The PDK used here is ASAP7 with modified .lib files: the timing, capacitance and power values were changed, while the .lef, .gds and wire RC files are unchanged. All results below are for the modified .lib, and differ from what the original PDK gives.

File: config.mk
export PLATFORM = asap7
export DESIGN_NAME = handshake_resp_slave
export DESIGN_NICKNAME = d
export VERILOG_FILES = /design/src/rtl/handshake_pkg.sv /design/src/rtl/resp_fifo.sv /design/src/rtl/handshake_resp_slave.sv
export SDC_FILE = /design/constraint.sdc
export NUM_CORES = 1
export LEC_CHECK = 0
export BUFFER_PORTS_ARGS = -buffer_cell BUFx3_ASAP7_75t_R
export CAP_MARGIN = 30
export CORE_ASPECT_RATIO = 0.5
export CORE_MARGIN = 1
export CORE_UTILIZATION = 39
export CORNER = TC
export DETAILED_ROUTE_END_ITERATION = 16
export GPL_TIMING_DRIVEN = 0
export SLEW_MARGIN = 20
export SYNTH_ARGS = -nofsm -noshare
export SYNTH_HDL_FRONTEND = slang
export SYNTH_SLANG_ARGS = --single-unit
export TC_NLDM_LIB_FILES = /design/modified/asap7sc7p5t_AO_RVT_TT_nldm_211120.lib /design/modified/asap7sc7p5t_INVBUF_RVT_TT_nldm_220122.lib /design/modified/asap7sc7p5t_OA_RVT_TT_nldm_211120.lib /design/modified/asap7sc7p5t_SIMPLE_RVT_TT_nldm_211120.lib /design/modified/asap7sc7p5t_SEQ_RVT_TT_nldm_220123.lib
File: constraint.sdc
# times in ps, capacitances in fF
create_clock -name clk -period 411 [get_ports clk]
set_clock_uncertainty 10 [all_clocks]
set_input_delay 20.55 -clock clk [delete_from_list [all_inputs] [get_ports clk]]
set_output_delay 20.55 -clock clk [all_outputs]
set_load 0.5 [all_outputs]
File: src/rtl/handshake_pkg.sv
// rtl/handshake_pkg.sv - shared response codes, payload type and status helper
package handshake_pkg;

    localparam logic [1:0] RESP_OKAY   = 2'b00;
    localparam logic [1:0] RESP_SLVERR = 2'b10;

    localparam int SEQ_W_DEFAULT = 8;

    typedef struct packed {
        logic [SEQ_W_DEFAULT-1:0] seq;
        logic [1:0]               resp;
    } resp_payload_t;

    typedef enum logic [1:0] {
        Q_EMPTY,
        Q_PARTIAL,
        Q_FULL
    } q_state_t;

    function automatic logic [1:0] resp_status(input logic [31:0] data,
                                               input logic [31:0] pattern);
        return (data == pattern) ? RESP_SLVERR : RESP_OKAY;
    endfunction

endpackage

File: src/rtl/resp_fifo.sv
// rtl/resp_fifo.sv - response queue with EMPTY/PARTIAL/FULL occupancy state
module resp_fifo
    import handshake_pkg::*;
#(
    parameter int DEPTH = 4,
    parameter int WIDTH = 10
) (
    input  logic             clk,
    input  logic             rst_n,
    input  logic             push,
    input  logic             pop,
    input  logic [WIDTH-1:0] wdata,
    output logic [WIDTH-1:0] rdata,
    output logic             empty,
    output logic             full
);

    localparam int PTR_W = $clog2(DEPTH);
    localparam logic [PTR_W:0] FULL_CNT = DEPTH[PTR_W:0];

    logic [WIDTH-1:0] mem [DEPTH];
    logic [PTR_W-1:0] wr_ptr;
    logic [PTR_W-1:0] rd_ptr;
    logic [PTR_W:0]   count;
    logic [PTR_W:0]   count_nxt;
    q_state_t         state;
    q_state_t         state_nxt;
    logic             do_push;
    logic             do_pop;

    assign do_push = push && !full;
    assign do_pop  = pop && !empty;

    always_ff @(posedge clk) begin
        if (do_push) begin
            mem[wr_ptr] <= wdata;
        end
    end

    always_ff @(posedge clk or negedge rst_n) begin
        if (!rst_n) begin
            wr_ptr <= '0;
            rd_ptr <= '0;
            count  <= '0;
            state  <= Q_EMPTY;
        end else begin
            if (do_push) begin
                wr_ptr <= wr_ptr + 1'b1;
            end
            if (do_pop) begin
                rd_ptr <= rd_ptr + 1'b1;
            end
            count <= count_nxt;
            state <= state_nxt;
        end
    end

    always_comb begin
        count_nxt = count;
        state_nxt = state;
        case ({do_push, do_pop})
            2'b10:   count_nxt = count + 1'b1;
            2'b01:   count_nxt = count - 1'b1;
            default: count_nxt = count;
        endcase
        if (count_nxt == '0) begin
            state_nxt = Q_EMPTY;
        end else if (count_nxt == FULL_CNT) begin
            state_nxt = Q_FULL;
        end else begin
            state_nxt = Q_PARTIAL;
        end
    end

    assign rdata = mem[rd_ptr];
    assign empty = (state == Q_EMPTY);
    assign full  = (state == Q_FULL);

endmodule

File: src/rtl/handshake_resp_slave.sv
// rtl/handshake_resp_slave.sv - accepts request beats and returns one seq/status response per beat
module handshake_resp_slave
    import handshake_pkg::*;
#(
    parameter int          DEPTH       = 4,
    parameter int          SEQ_W       = 8,
    parameter logic [31:0] ERR_PATTERN = 32'hDEAD_BEEF
) (
    input  logic             clk,
    input  logic             rst_n,
    input  logic             valid,
    output logic             ready,
    input  logic [31:0]      data_in,
    output logic [31:0]      data_out,
    output logic             r_valid,
    input  logic             r_ready,
    output logic [SEQ_W-1:0] r_seq,
    output logic [1:0]       r_resp
);

    localparam int PW = SEQ_W + 2;

    logic             rst_done;
    logic [SEQ_W-1:0] seq_cnt;
    logic             push;
    logic             pop;
    logic             empty;
    logic             full;
    logic [PW-1:0]    wdata;
    logic [PW-1:0]    rdata;
    logic [PW-1:0]    last_head;

    assign ready = rst_done && !full;
    assign push  = valid && ready;
    assign pop   = r_valid && r_ready;
    assign wdata = {seq_cnt, resp_status(data_in, ERR_PATTERN)};

    always_ff @(posedge clk or negedge rst_n) begin
        if (!rst_n) begin
            rst_done  <= 1'b0;
            seq_cnt   <= '0;
            data_out  <= '0;
            last_head <= '0;
        end else begin
            rst_done <= 1'b1;
            if (push) begin
                data_out <= data_in;
                seq_cnt  <= seq_cnt + 1'b1;
            end
            if (pop) begin
                last_head <= rdata;
            end
        end
    end

    resp_fifo #(
        .DEPTH (DEPTH),
        .WIDTH (PW)
    ) u_resp_fifo (
        .clk   (clk),
        .rst_n (rst_n),
        .push  (push),
        .pop   (pop),
        .wdata (wdata),
        .rdata (rdata),
        .empty (empty),
        .full  (full)
    );

    // An empty queue's head slot is stale, so show the last popped entry instead.
    assign r_valid         = !empty;
    assign {r_seq, r_resp} = empty ? last_head : rdata;

endmodule

File: asap7_excerpts/config.mk
# Excerpt of asap7/config.mk
# The design's config.mk overrides what is set with ?=.
export DONT_USE_CELLS          = *x1p*_ASAP7* *xp*_ASAP7*
export DONT_USE_CELLS          += SDF* ICG*
export PLACE_DENSITY ?= 0.60
export MIN_ROUTING_LAYER       ?= M2
export MIN_CLK_ROUTING_LAYER   ?= M4
export MAX_ROUTING_LAYER       ?= M7
File: asap7_excerpts/tech.lef
# Excerpt of asap7/lef/asap7_tech_1x_201209.lef
LAYER M2
  TYPE ROUTING ;
  DIRECTION HORIZONTAL ;
  WIDTH 0.018 ;
  PITCH 0.045 0.036 ;
END M2
LAYER M3
  TYPE ROUTING ;
  DIRECTION VERTICAL ;
  PITCH 0.036 ;
  WIDTH 0.018 ;
END M3
LAYER M4
  TYPE ROUTING ;
  DIRECTION HORIZONTAL ;
  PITCH 0.048 ;
  WIDTH 0.024 ;
END M4
LAYER M5
  TYPE ROUTING ;
  DIRECTION VERTICAL ;
  PITCH 0.048 ;
  WIDTH 0.024 ;
END M5
LAYER M6
  TYPE ROUTING ;
  DIRECTION HORIZONTAL ;
  PITCH 0.064 ;
  WIDTH 0.032 ;
END M6
LAYER M7
  TYPE ROUTING ;
  DIRECTION VERTICAL ;
  PITCH 0.064 ;
  WIDTH 0.032 ;
  TYPE ROUTING ;
  DIRECTION VERTICAL ;
END M7
# Excerpt of asap7/lef/asap7sc7p5t_28_R_1x_220121a.lef
SITE asap7sc7p5t
  CLASS CORE ;
  SIZE 0.054 BY 0.270 ;
END asap7sc7p5t
File: asap7_excerpts/setRC.tcl
# Excerpt of asap7/setRC.tcl
# Resistance in kohm and capacitance in fF, per um of wire. Final timing uses extracted values instead.
set_layer_rc -layer M2 -resistance 4.62311E-02 -capacitance 1.84542E-01
set_layer_rc -layer M3 -resistance 3.63251E-02 -capacitance 1.53955E-01
set_layer_rc -layer M4 -resistance 2.03083E-02 -capacitance 1.89434E-01
set_layer_rc -layer M5 -resistance 1.93005E-02 -capacitance 1.71593E-01
set_layer_rc -layer M6 -resistance 1.18619E-02 -capacitance 1.76146E-01
set_layer_rc -layer M7 -resistance 1.25311E-02 -capacitance 1.47030E-01
set_wire_rc -signal -resistance 3.23151E-02 -capacitance 1.73323E-01
set_wire_rc -clock -resistance 5.13971E-02 -capacitance 1.44549E-01
File: asap7_excerpts/modified/cells.lib
/* modified .lib: these are not the original PDK's values */
/* Excerpt of the modified library that the flow read. It holds, for a selection of cell families,
   the type with the most total area after synthesis. It also covers part of the worst setup path
   after synthesis. Some of that path's arcs have their delay table, with only the index points near
   the path's slews and loads. Where several tables fit an arc's edges, the slowest sets its delay;
   tables that set no delay on this path are left out. Further tables are examples, with their first
   few index points only. All files have the units and conditions of the first. Everything else is
   left out. */
/* /design/modified/asap7sc7p5t_AO_RVT_TT_nldm_211120.lib (modified) */
library (asap7sc7p5t_AO_RVT_TT_nldm_211120) {
  delay_model : table_lookup;
  capacitive_load_unit (1,ff);
  leakage_power_unit : "1pW";
  time_unit : "1ps";
  voltage_unit : "1V";
  nom_voltage : 0.7;
  lu_table_template (delay_template_7x7_x1) {
    variable_1 : input_net_transition;
    variable_2 : total_output_net_capacitance;
  }
  power_lut_template (power_template_7x7_x1) {
    variable_1 : input_transition_time;
    variable_2 : total_output_net_capacitance;
  }
  cell (AO21x1_ASAP7_75t_R) {
    area : 0.08748;
    leakage_power () {
      value : 120.12;
    }
    pin (Y) {
      direction : output;
      function : "(A1 * A2) + (B)";
      internal_power () {
        related_pin : "B";
        when : "(!A1 * !A2)";
        rise_power (power_template_7x7_x1) {
          index_1 ("5, 10, 20");
          index_2 ("0.72, 1.44, 2.88");
          values ( \
            "0.113201, 0.117741, 0.121458", \
            "0.108541, 0.112825, 0.116679", \
            "0.103976, 0.107587, 0.11245" \
          );
        }
      }
    }
    pin (A1) {
      direction : input;
      capacitance : 0.66723;
      rise_capacitance : 0.66723;
      fall_capacitance : 0.656975;
    }
    pin (A2) {
      direction : input;
      capacitance : 0.684024;
      rise_capacitance : 0.684024;
      fall_capacitance : 0.683532;
    }
    pin (B) {
      direction : input;
      capacitance : 0.684884;
      rise_capacitance : 0.677412;
      fall_capacitance : 0.684884;
    }
  }
  cell (AOI211x1_ASAP7_75t_R) {
    area : 0.17496;
    pin (Y) {
      direction : output;
      function : "(!A1 * !B * !C) + (!A2 * !B * !C)";
      timing () {
        related_pin : "A1";
        timing_sense : negative_unate;
        timing_type : combinational;
        cell_fall (delay_template_7x7_x1) {
          index_1 ("20, 40");
          index_2 ("1.44, 2.88, 5.76");
          values ( \
            "16.3734, 22.5948, 34.8246", \
            "19.6964, 26.1853, 38.4218" \
          );
        }
      }
    }
    pin (A1) {
      direction : input;
      capacitance : 0.985622;
      rise_capacitance : 0.976033;
      fall_capacitance : 0.985622;
    }
    pin (A2) {
      direction : input;
      capacitance : 1.08607;
      rise_capacitance : 1.06713;
      fall_capacitance : 1.08607;
    }
    pin (B) {
      direction : input;
      capacitance : 1.05681;
      rise_capacitance : 1.04036;
      fall_capacitance : 1.05681;
    }
    pin (C) {
      direction : input;
      capacitance : 1.15703;
      rise_capacitance : 1.15703;
      fall_capacitance : 1.15621;
    }
  }
}
/* /design/modified/asap7sc7p5t_INVBUF_RVT_TT_nldm_220122.lib (modified) */
library (asap7sc7p5t_INVBUF_RVT_TT_nldm_211120) {
  lu_table_template (delay_template_7x7_x1) {
    variable_1 : input_net_transition;
    variable_2 : total_output_net_capacitance;
  }
  cell (BUFx2_ASAP7_75t_R) {
    area : 0.0729;
    leakage_power () {
      value : 130.969;
    }
    pin (Y) {
      direction : output;
      function : "A";
    }
    pin (A) {
      direction : input;
      capacitance : 0.609078;
      rise_capacitance : 0.609078;
      fall_capacitance : 0.609022;
    }
  }
  cell (BUFx6f_ASAP7_75t_R) {
    area : 0.1458;
    pin (Y) {
      direction : output;
      function : "A";
      timing () {
        related_pin : "A";
        timing_sense : positive_unate;
        timing_type : combinational;
        cell_fall (delay_template_7x7_x1) {
          index_1 ("5, 10, 20");
          index_2 ("5.76, 11.52, 23.04");
          values ( \
            "22.4493, 27.1115, 35.4334", \
            "24.7209, 29.3925, 37.7271", \
            "29.1138, 33.7859, 42.1007" \
          );
        }
      }
    }
    pin (A) {
      direction : input;
      capacitance : 1.37127;
      rise_capacitance : 1.36993;
      fall_capacitance : 1.37127;
    }
  }
  cell (INVx1_ASAP7_75t_R) {
    area : 0.04374;
    leakage_power () {
      value : 53.7167;
    }
    pin (Y) {
      direction : output;
      function : "!A";
    }
    pin (A) {
      direction : input;
      capacitance : 0.743914;
      rise_capacitance : 0.743914;
      fall_capacitance : 0.743576;
    }
  }
  cell (INVx2_ASAP7_75t_R) {
    area : 0.05832;
    pin (Y) {
      direction : output;
      function : "!A";
      timing () {
        related_pin : "A";
        timing_sense : negative_unate;
        timing_type : combinational;
        cell_rise (delay_template_7x7_x1) {
          index_1 ("20, 40");
          index_2 ("1.44, 2.88, 5.76");
          values ( \
            "12.5099, 16.7457, 23.482", \
            "16.8019, 22.6944, 31.4267" \
          );
        }
      }
    }
    pin (A) {
      direction : input;
      capacitance : 1.43137;
      rise_capacitance : 1.43137;
      fall_capacitance : 1.42993;
    }
  }
}
/* /design/modified/asap7sc7p5t_OA_RVT_TT_nldm_211120.lib (modified) */
library (asap7sc7p5t_OA_RVT_TT_nldm_211120) {
  lu_table_template (delay_template_7x7_x1) {
    variable_1 : input_net_transition;
    variable_2 : total_output_net_capacitance;
  }
  cell (OA21x2_ASAP7_75t_R) {
    area : 0.10206;
    leakage_power () {
      value : 220.499;
    }
    pin (Y) {
      direction : output;
      function : "(A1 * B) + (A2 * B)";
      timing () {
        related_pin : "B";
        timing_sense : positive_unate;
        timing_type : combinational;
        when : "(A1 * !A2)";
        cell_rise (delay_template_7x7_x1) {
          index_1 ("5, 10, 20");
          index_2 ("1.44, 2.88");
          values ( \
            "25.9334, 30.3099", \
            "27.3029, 31.6773", \
            "30.0266, 34.394" \
          );
        }
      }
    }
    pin (A1) {
      direction : input;
      capacitance : 0.64898;
      rise_capacitance : 0.64016;
      fall_capacitance : 0.64898;
    }
    pin (A2) {
      direction : input;
      capacitance : 0.684322;
      rise_capacitance : 0.683191;
      fall_capacitance : 0.684322;
    }
    pin (B) {
      direction : input;
      capacitance : 0.670005;
      rise_capacitance : 0.670005;
      fall_capacitance : 0.66118;
    }
  }
}
/* /design/modified/asap7sc7p5t_SIMPLE_RVT_TT_nldm_211120.lib (modified) */
library (asap7sc7p5t_SIMPLE_RVT_TT_nldm_211120) {
  lu_table_template (delay_template_7x7_x1) {
    variable_1 : input_net_transition;
    variable_2 : total_output_net_capacitance;
  }
  power_lut_template (power_template_7x7_x1) {
    variable_1 : input_transition_time;
    variable_2 : total_output_net_capacitance;
  }
  cell (AND2x2_ASAP7_75t_R) {
    area : 0.08748;
    leakage_power () {
      value : 209.7;
    }
    pin (Y) {
      direction : output;
      function : "(A * B)";
      internal_power () {
        related_pin : "B";
        rise_power (power_template_7x7_x1) {
          index_1 ("5, 10, 20");
          index_2 ("1.44, 2.88, 5.76");
          values ( \
            "0.259144, 0.270876, 0.282889", \
            "0.254138, 0.265741, 0.27803", \
            "0.245122, 0.251856, 0.262573" \
          );
        }
      }
    }
    pin (A) {
      direction : input;
      capacitance : 0.570325;
      rise_capacitance : 0.570325;
      fall_capacitance : 0.554722;
    }
    pin (B) {
      direction : input;
      capacitance : 0.62106;
      rise_capacitance : 0.620709;
      fall_capacitance : 0.62106;
    }
  }
  cell (AND3x1_ASAP7_75t_R) {
    area : 0.08748;
    pin (Y) {
      direction : output;
      function : "(A * B * C)";
      timing () {
        related_pin : "C";
        timing_sense : positive_unate;
        timing_type : combinational;
        cell_fall (delay_template_7x7_x1) {
          index_1 ("20, 40, 80");
          index_2 ("0.72, 1.44");
          values ( \
            "14.9592, 16.9183", \
            "18.9636, 21.0056", \
            "24.4854, 26.6326" \
          );
        }
      }
    }
    pin (A) {
      direction : input;
      capacitance : 0.695911;
      rise_capacitance : 0.69514;
      fall_capacitance : 0.695911;
    }
    pin (B) {
      direction : input;
      capacitance : 0.652558;
      rise_capacitance : 0.652558;
      fall_capacitance : 0.638499;
    }
    pin (C) {
      direction : input;
      capacitance : 0.651702;
      rise_capacitance : 0.651702;
      fall_capacitance : 0.636347;
    }
  }
  cell (NAND2x1_ASAP7_75t_R) {
    area : 0.08748;
    leakage_power () {
      value : 114.957;
    }
    pin (Y) {
      direction : output;
      function : "(!A) + (!B)";
      timing () {
        related_pin : "B";
        timing_sense : negative_unate;
        timing_type : combinational;
        cell_rise (delay_template_7x7_x1) {
          index_1 ("10, 20");
          index_2 ("0.72, 1.44");
          values ( \
            "7.41826, 9.61308", \
            "9.71513, 12.2493" \
          );
        }
      }
    }
    pin (A) {
      direction : input;
      capacitance : 0.910968;
      rise_capacitance : 0.910968;
      fall_capacitance : 0.877653;
    }
    pin (B) {
      direction : input;
      capacitance : 0.911105;
      rise_capacitance : 0.909736;
      fall_capacitance : 0.911105;
    }
  }
  cell (NOR2x1_ASAP7_75t_R) {
    area : 0.08748;
    leakage_power () {
      value : 115.709;
    }
    pin (Y) {
      direction : output;
      function : "(!A * !B)";
      timing () {
        related_pin : "A";
        timing_sense : negative_unate;
        timing_type : combinational;
        cell_rise (delay_template_7x7_x1) {
          index_1 ("5, 10");
          index_2 ("0.72, 1.44");
          values ( \
            "10.8255, 14.098", \
            "12.5793, 15.8777" \
          );
        }
      }
    }
    pin (A) {
      direction : input;
      capacitance : 0.921251;
      rise_capacitance : 0.886644;
      fall_capacitance : 0.921251;
    }
    pin (B) {
      direction : input;
      capacitance : 0.935806;
      rise_capacitance : 0.935806;
      fall_capacitance : 0.933533;
    }
  }
  cell (OR3x1_ASAP7_75t_R) {
    area : 0.08748;
    leakage_power () {
      value : 67.1748;
    }
    pin (Y) {
      direction : output;
      function : "(A) + (B) + (C)";
      timing () {
        related_pin : "A";
        timing_sense : positive_unate;
        timing_type : combinational;
        cell_rise (delay_template_7x7_x1) {
          index_1 ("5, 10, 20");
          index_2 ("0.72, 1.44, 2.88");
          values ( \
            "9.31329, 11.4555, 15.5265", \
            "10.4863, 12.6244, 16.7019", \
            "12.4988, 14.6421, 18.724" \
          );
        }
      }
    }
    pin (A) {
      direction : input;
      capacitance : 0.692066;
      rise_capacitance : 0.692066;
      fall_capacitance : 0.689612;
    }
    pin (B) {
      direction : input;
      capacitance : 0.647083;
      rise_capacitance : 0.633839;
      fall_capacitance : 0.647083;
    }
    pin (C) {
      direction : input;
      capacitance : 0.647417;
      rise_capacitance : 0.632938;
      fall_capacitance : 0.647417;
    }
  }
  cell (TIEHIx1_ASAP7_75t_R) {
    area : 0.04374;
    leakage_power () {
      value : 0.675161;
    }
    pin (H) {
      direction : output;
      function : "1";
    }
  }
  cell (XNOR2x2_ASAP7_75t_R) {
    area : 0.16038;
    leakage_power () {
      value : 222.345;
    }
    pin (Y) {
      direction : output;
      function : "(A * B) + (!A * !B)";
      timing () {
        related_pin : "A";
        timing_sense : positive_unate;
        timing_type : combinational;
        when : "B";
        cell_rise (delay_template_7x7_x1) {
          index_1 ("5, 10, 20");
          index_2 ("1.44, 2.88, 5.76");
          values ( \
            "15.8643, 18.5416, 23.1395", \
            "16.7008, 19.3777, 23.9765", \
            "18.3294, 20.9975, 25.5792" \
          );
        }
      }
    }
    pin (A) {
      direction : input;
      capacitance : 1.01156;
      rise_capacitance : 1.00713;
      fall_capacitance : 1.01156;
    }
    pin (B) {
      direction : input;
      capacitance : 0.977962;
      rise_capacitance : 0.977962;
      fall_capacitance : 0.869201;
    }
  }
}
/* /design/modified/asap7sc7p5t_SEQ_RVT_TT_nldm_220123.lib (modified) */
library (asap7sc7p5t_SEQ_RVT_TT_nldm_220123) {
  lu_table_template (delay_template_7x7) {
    variable_1 : input_net_transition;
    variable_2 : total_output_net_capacitance;
  }
  power_lut_template (passive_power_template_7x1) {
    variable_1 : input_transition_time;
  }
  cell (DFFASRHQNx1_ASAP7_75t_R) {
    area : 0.37908;
    leakage_power () {
      value : 334.724;
    }
    pin (QN) {
      direction : output;
      function : "IQN";
      timing () {
        related_pin : "CLK";
        timing_sense : non_unate;
        timing_type : rising_edge;
        cell_fall (delay_template_7x7) {
          index_1 ("5, 10");
          index_2 ("0.72, 1.44, 2.88");
          values ( \
            "39.2372, 43.5998, 50.4121", \
            "40.5208, 44.8934, 51.7091" \
          );
        }
      }
    }
    pin (CLK) {
      direction : input;
      capacitance : 0.601769;
      rise_capacitance : 0.601769;
      fall_capacitance : 0.599425;
      internal_power () {
        when : "(!D * !RESETN * !SETN * !QN)";
        rise_power (passive_power_template_7x1) {
          index_1 ("5, 10, 20");
          values ( \
            "0.352458, 0.348623, 0.342181" \
          );
        }
      }
    }
    pin (D) {
      direction : input;
      capacitance : 0.730183;
      rise_capacitance : 0.730183;
      fall_capacitance : 0.726382;
    }
    pin (RESETN) {
      direction : input;
      capacitance : 0.961727;
      rise_capacitance : 0.961727;
      fall_capacitance : 0.958521;
    }
    pin (SETN) {
      direction : input;
      capacitance : 1.40329;
      rise_capacitance : 1.40041;
      fall_capacitance : 1.40329;
    }
    ff (IQN,IQNN) {
      clear : "!SETN";
      clocked_on : "CLK";
      next_state : "!D";
      preset : "!RESETN";
    }
  }
}
(results with the modified .lib)
The excerpt's cells in the synthesized netlist

Instances and area:

| cell             | count | area (um^2) |
|---|---|---|
| DFFASRHQNx1      | 59    | 22.366 |
| AO21x1           | 53    | 4.636 |
| AND2x2           | 52    | 4.549 |
| NAND2x1          | 48    | 4.199 |
| OA21x2           | 40    | 4.082 |
| INVx1            | 59    | 2.581 |
| XNOR2x2          | 8     | 1.283 |
| BUFx2            | 14    | 1.021 |
| NOR2x1           | 10    | 0.875 |
| BUFx6f           | 5     | 0.729 |
| AND3x1           | 7     | 0.612 |
| OR3x1            | 7     | 0.612 |
| AOI211x1         | 1     | 0.175 |
| INVx2            | 2     | 0.117 |
| TIEHIx1          | 1     | 0.044 |
| other types (15) | 98    | 17.627 |
| total            | 464   | 65.508 |

Slew, load and delay along the worst setup path after synthesis

No wires, ideal clock.

Path kind: reg2reg
Launch clock arrival: 0.0 ps

Arc by arc:

| cell        | pins      | edge in and out | slew at the input (ps) | load capacitance (fF) | cell delay (ps) | arrival at the output (ps) |
|---|---|---|---|---|---|---|
| DFFASRHQNx1 | CLK to QN | rise to fall    | 0.0                    | 2.61                  | 47.8            | 47.8 |
| INVx2       | A to Y    | fall to rise    | 27.2                   | 3.36                  | 20.1            | 68.0 |
| AOI211x1    | A1 to Y   | rise to fall    | 23.8                   | 4.08                  | 28.4            | 96.3 |
| AND3x1      | C to Y    | fall to fall    | 47.3                   | 1.37                  | 21.8            | 118.2 |
| BUFx6f      | A to Y    | fall to fall    | 9.8                    | 7.75                  | 26.2            | 144.4 |
| BUFx6f      | A to Y    | fall to fall    | 16.7                   | 7.07                  | 28.7            | 173.1 |
| NAND2x1     | B to Y    | fall to rise    | 15.9                   | 0.67                  | 8.6             | 181.7 |
| OA21x2      | B to Y    | rise to rise    | 14.4                   | 0.73                  | 26.3            | 208.1 |

Arrival time: 208.1 ps
Required time: 385.9 ps
Setup slack: 177.8 ps

(results with the modified .lib)
==> reports/summary.txt <==
CP Class -> reg -> out
Die Height -> 11.2 um
Final Hold Violating Endpoints -> 0
pre-CTS setup slack -> 146 ps
post-DR vias/cell -> 6.09
Critical Path Start Type -> register
remaining global-route overflow -> 0
Fmax -> 2.77 GHz
Area Overhead vs Synth -> 32.6%
Clock Latency Late Sink -> 89 ps
total core area -> 163 um^2
Max Slew Vio Count -> 0
die area -> 227 um^2
CTS buffer count -> 9
I/O pins -> 80
Initial Utilization -> 0.403
CP max stage delay -> 52 ps
PostCTS Resize Cnt -> 0
drt first-iter violations -> 53
Final Util -> 0.534
number of global-route vias before repair -> 4,678
CTS clock-pin slew for the worst setup and hold paths -> 42 ps
Area contributors post-synth -> DFFASRHQNx1 (34%), DFFHQNx1 (16%), AO21x1 (7.1%)
slew margin rel. -> 0.660
crit path DAT -> 331 ps
total power -> 0.00151 W
diodes inserted -> 0
Worst path slowest cell -> DFFASRHQNx1
M4 WL -> 125 um
Max FO, Critical Path -> 10
first-pass GRT wire length -> 2220 um
via count -> 4,793
Synth Area per Inst -> 0.141 um^2
drt wl/cell -> 1.73 um
Routed Antenna Nets -> 0
pwr/cell area -> 17,400 nW/um^2
fin crit share -> 0.879
Hold Path Class -> in -> async
worst path cell trace -> BUFx4f -> BUFx4f -> NOR2x1 -> AO21x1 -> AO21x1 -> OA21x2 -> BUFx3
Mapped Area -> 65.5 um^2
leading area contributor after synthesis -> DFFASRHQNx1
maximum clock path buffer count -> 2
status -> finished clean
DP HPWL -> 958 um
clock sinks -> 95
Buf+Inv Stages, Crit Path -> 3
Tightest Pin Transition -> 109 ps
RSZ-0062 raised after global routing -> no
YS warnings -> 1
I/O Buffers -> 78
largest family of logic cells by synthesized area -> simple AND/OR/NAND/NOR gates
Simple-Gate Fraction of Synth Area -> 0.195
Crit path max-delay family -> buffers and inverters
Final WS setup -> 49.9 ps
Final #Nets -> 752
Yosys cell types -> 30
post-synthesis compound-gate area fraction -> 0.191
Critical Path Sink Type -> output port
share of cells above drive strength 1 -> 0.481
Rows -> 33
register area share after synthesis -> 0.502
minimum clock period after layout -> 361 ps
final WL -> 1360 um
post-synthesis register bit count -> 95
Routed M2 length -> 564 um
synthesized netlist cell count -> 464
GRT Util Overall -> 0.0769
commonest non-fill, non-tap cell in the layout -> BUFx2
die width -> 20.3 um
Sum Neg Setup Slack -> 0 ps
Adder-Cell Fraction of Synth Area -> 0
xor/xnor share of the synthesized area -> 0.0318
WP data required -> 380 ps
clock root buffer -> BUFx4
H-tree depth -> 3
TritonCTS clock tree -> done
Lkg Pwr -> 75.9 nW
Setup violations, final -> 0
largest net degree at the start of global routing -> 24
peak supply drop -> 0.00379 V
Max Cap Viol -> 0
Synth top area share -> 0.341
most frequent cells in the layout -> BUFx2 (118), BUFx3 (84), INVx1 (60), TIEHIx1 (60), DFFASRHQNx1 (59)
DR DRC count -> 0
GP Congestion -> 0.551
routed wl M3 -> 636 um
DR pass1 iterations -> 4
layer usage:
layer  global-route usage  share of wire
M2                  0.171           0.41
M3                  0.153           0.47
M4                 0.0344          0.092
M5                 0.0166          0.025
M6                      0              0
M7                      0              0
where the power goes:
group / switching (W) / internal (W)
Sequential: 0.0000793 / 0.000565
Combinational: 0.000267 / 0.000393
Clock: 0.000111 / 0.0000962
Total: 0.000458 / 0.00105
logic make-up after synthesis:
| family | after synthesis |
|---|---|
| and+or+nand+nor | 142 |
| AOI/OAI and AO/OA | 124 |
| buffers and inverters | 88 |
| xor gates and xnor gates | 13 |
| DFF | 95 |
| other | 2 |
registers in the layout, indices dropped and copies added, names as in the netlist:
name / flops
seq_cnt: 8
u_resp_fifo.wr_ptr: 2
last_head: 9
u_resp_fifo.mem: 36
data_out: 32
u_resp_fifo.count: 3
rst_done: 1
u_resp_fifo.state: 2
u_resp_fifo.rd_ptr: 2
worst paths after layout:
check | from | to | slack, ps | depth (start not counted)
min in group clk | data_in[22] | data_out[22] | 7 | 5
worst min-delay path | rst_n | data_out[12] | 4 | 5
worst min register to register | u_resp_fifo.mem[1][2] | u_resp_fifo.mem[1][2] | 28 | 1
worst max-delay path | u_resp_fifo.rd_ptr[0] | r_seq[7] | 50 | 7
max in group asynchronous | rst_n | seq_cnt[3] | 313 | 6
worst max register to register | u_resp_fifo.state[1] | data_out[2] | 138 | 7
repair_timing:
action	in CTS	in global routing
setup buffers	0	0
hold buffers	100	2
hold endpoints to repair	85	2
worst register-to-register path: stages (launching register included):
cell         delay (ps)
DFFASRHQNx1          57
INVx2                21
AOI211x1             34
BUFx3                55
BUFx6f               39
AND2x2               18
BUFx2                21
AO21x1               17
cell usage after synthesis:
cell	count
DFFASRHQNx1	59
INVx1	59
AO21x1	53
AND2x2	52
NAND2x1	48
OA21x2	40
DFFHQNx1	36
AOI21x1	17
BUFx2	14
NOR2x1	10
OA211x2	10
XNOR2x2	8
AND3x1	7
OR3x1	7
BUFx3	6
BUFx6f	5
XOR2x2	5
AND4x1	4
AND5x1	4
OR2x2	4
OR4x1	3
BUFx4f	2
INVx2	2
OAI21x1	2
OR5x1	2
AND2x4	1
AO211x2	1
AOI211x1	1
TIEHIx1	1
TIELOx1	1
per-stage QoR:
stage               instance area, um^2  instances  hold WS, ps
floorplan                          68.1        523        -5.32
global placement                   76.8        667         29.8
detailed placement                 77.5        669         30.1
CTS                                86.7        785        0.746
global route                       86.9        787         2.26
finish                             86.9        787         3.96
layout make-up:
| cell class | instances | area (um^2) |
|---|---|---|
| Fill cell | 860 | 75.7 |
| Clock buffer | 14 | 1.82 |
| Buffer | 27 | 2.51 |
| Timing Repair Buffer | 182 | 14.9 |
| Multi-Input combinational cell | 279 | 27.4 |
| Sequential cell | 95 | 32.9 |
| Tie cell | 61 | 2.67 |
| Clock inverter | 2 | 0.146 |
| Tap cell | 66 | 1.92 |
| Inverter | 61 | 2.70 |
No activity file was read; power rests on OpenSTA's default activity.
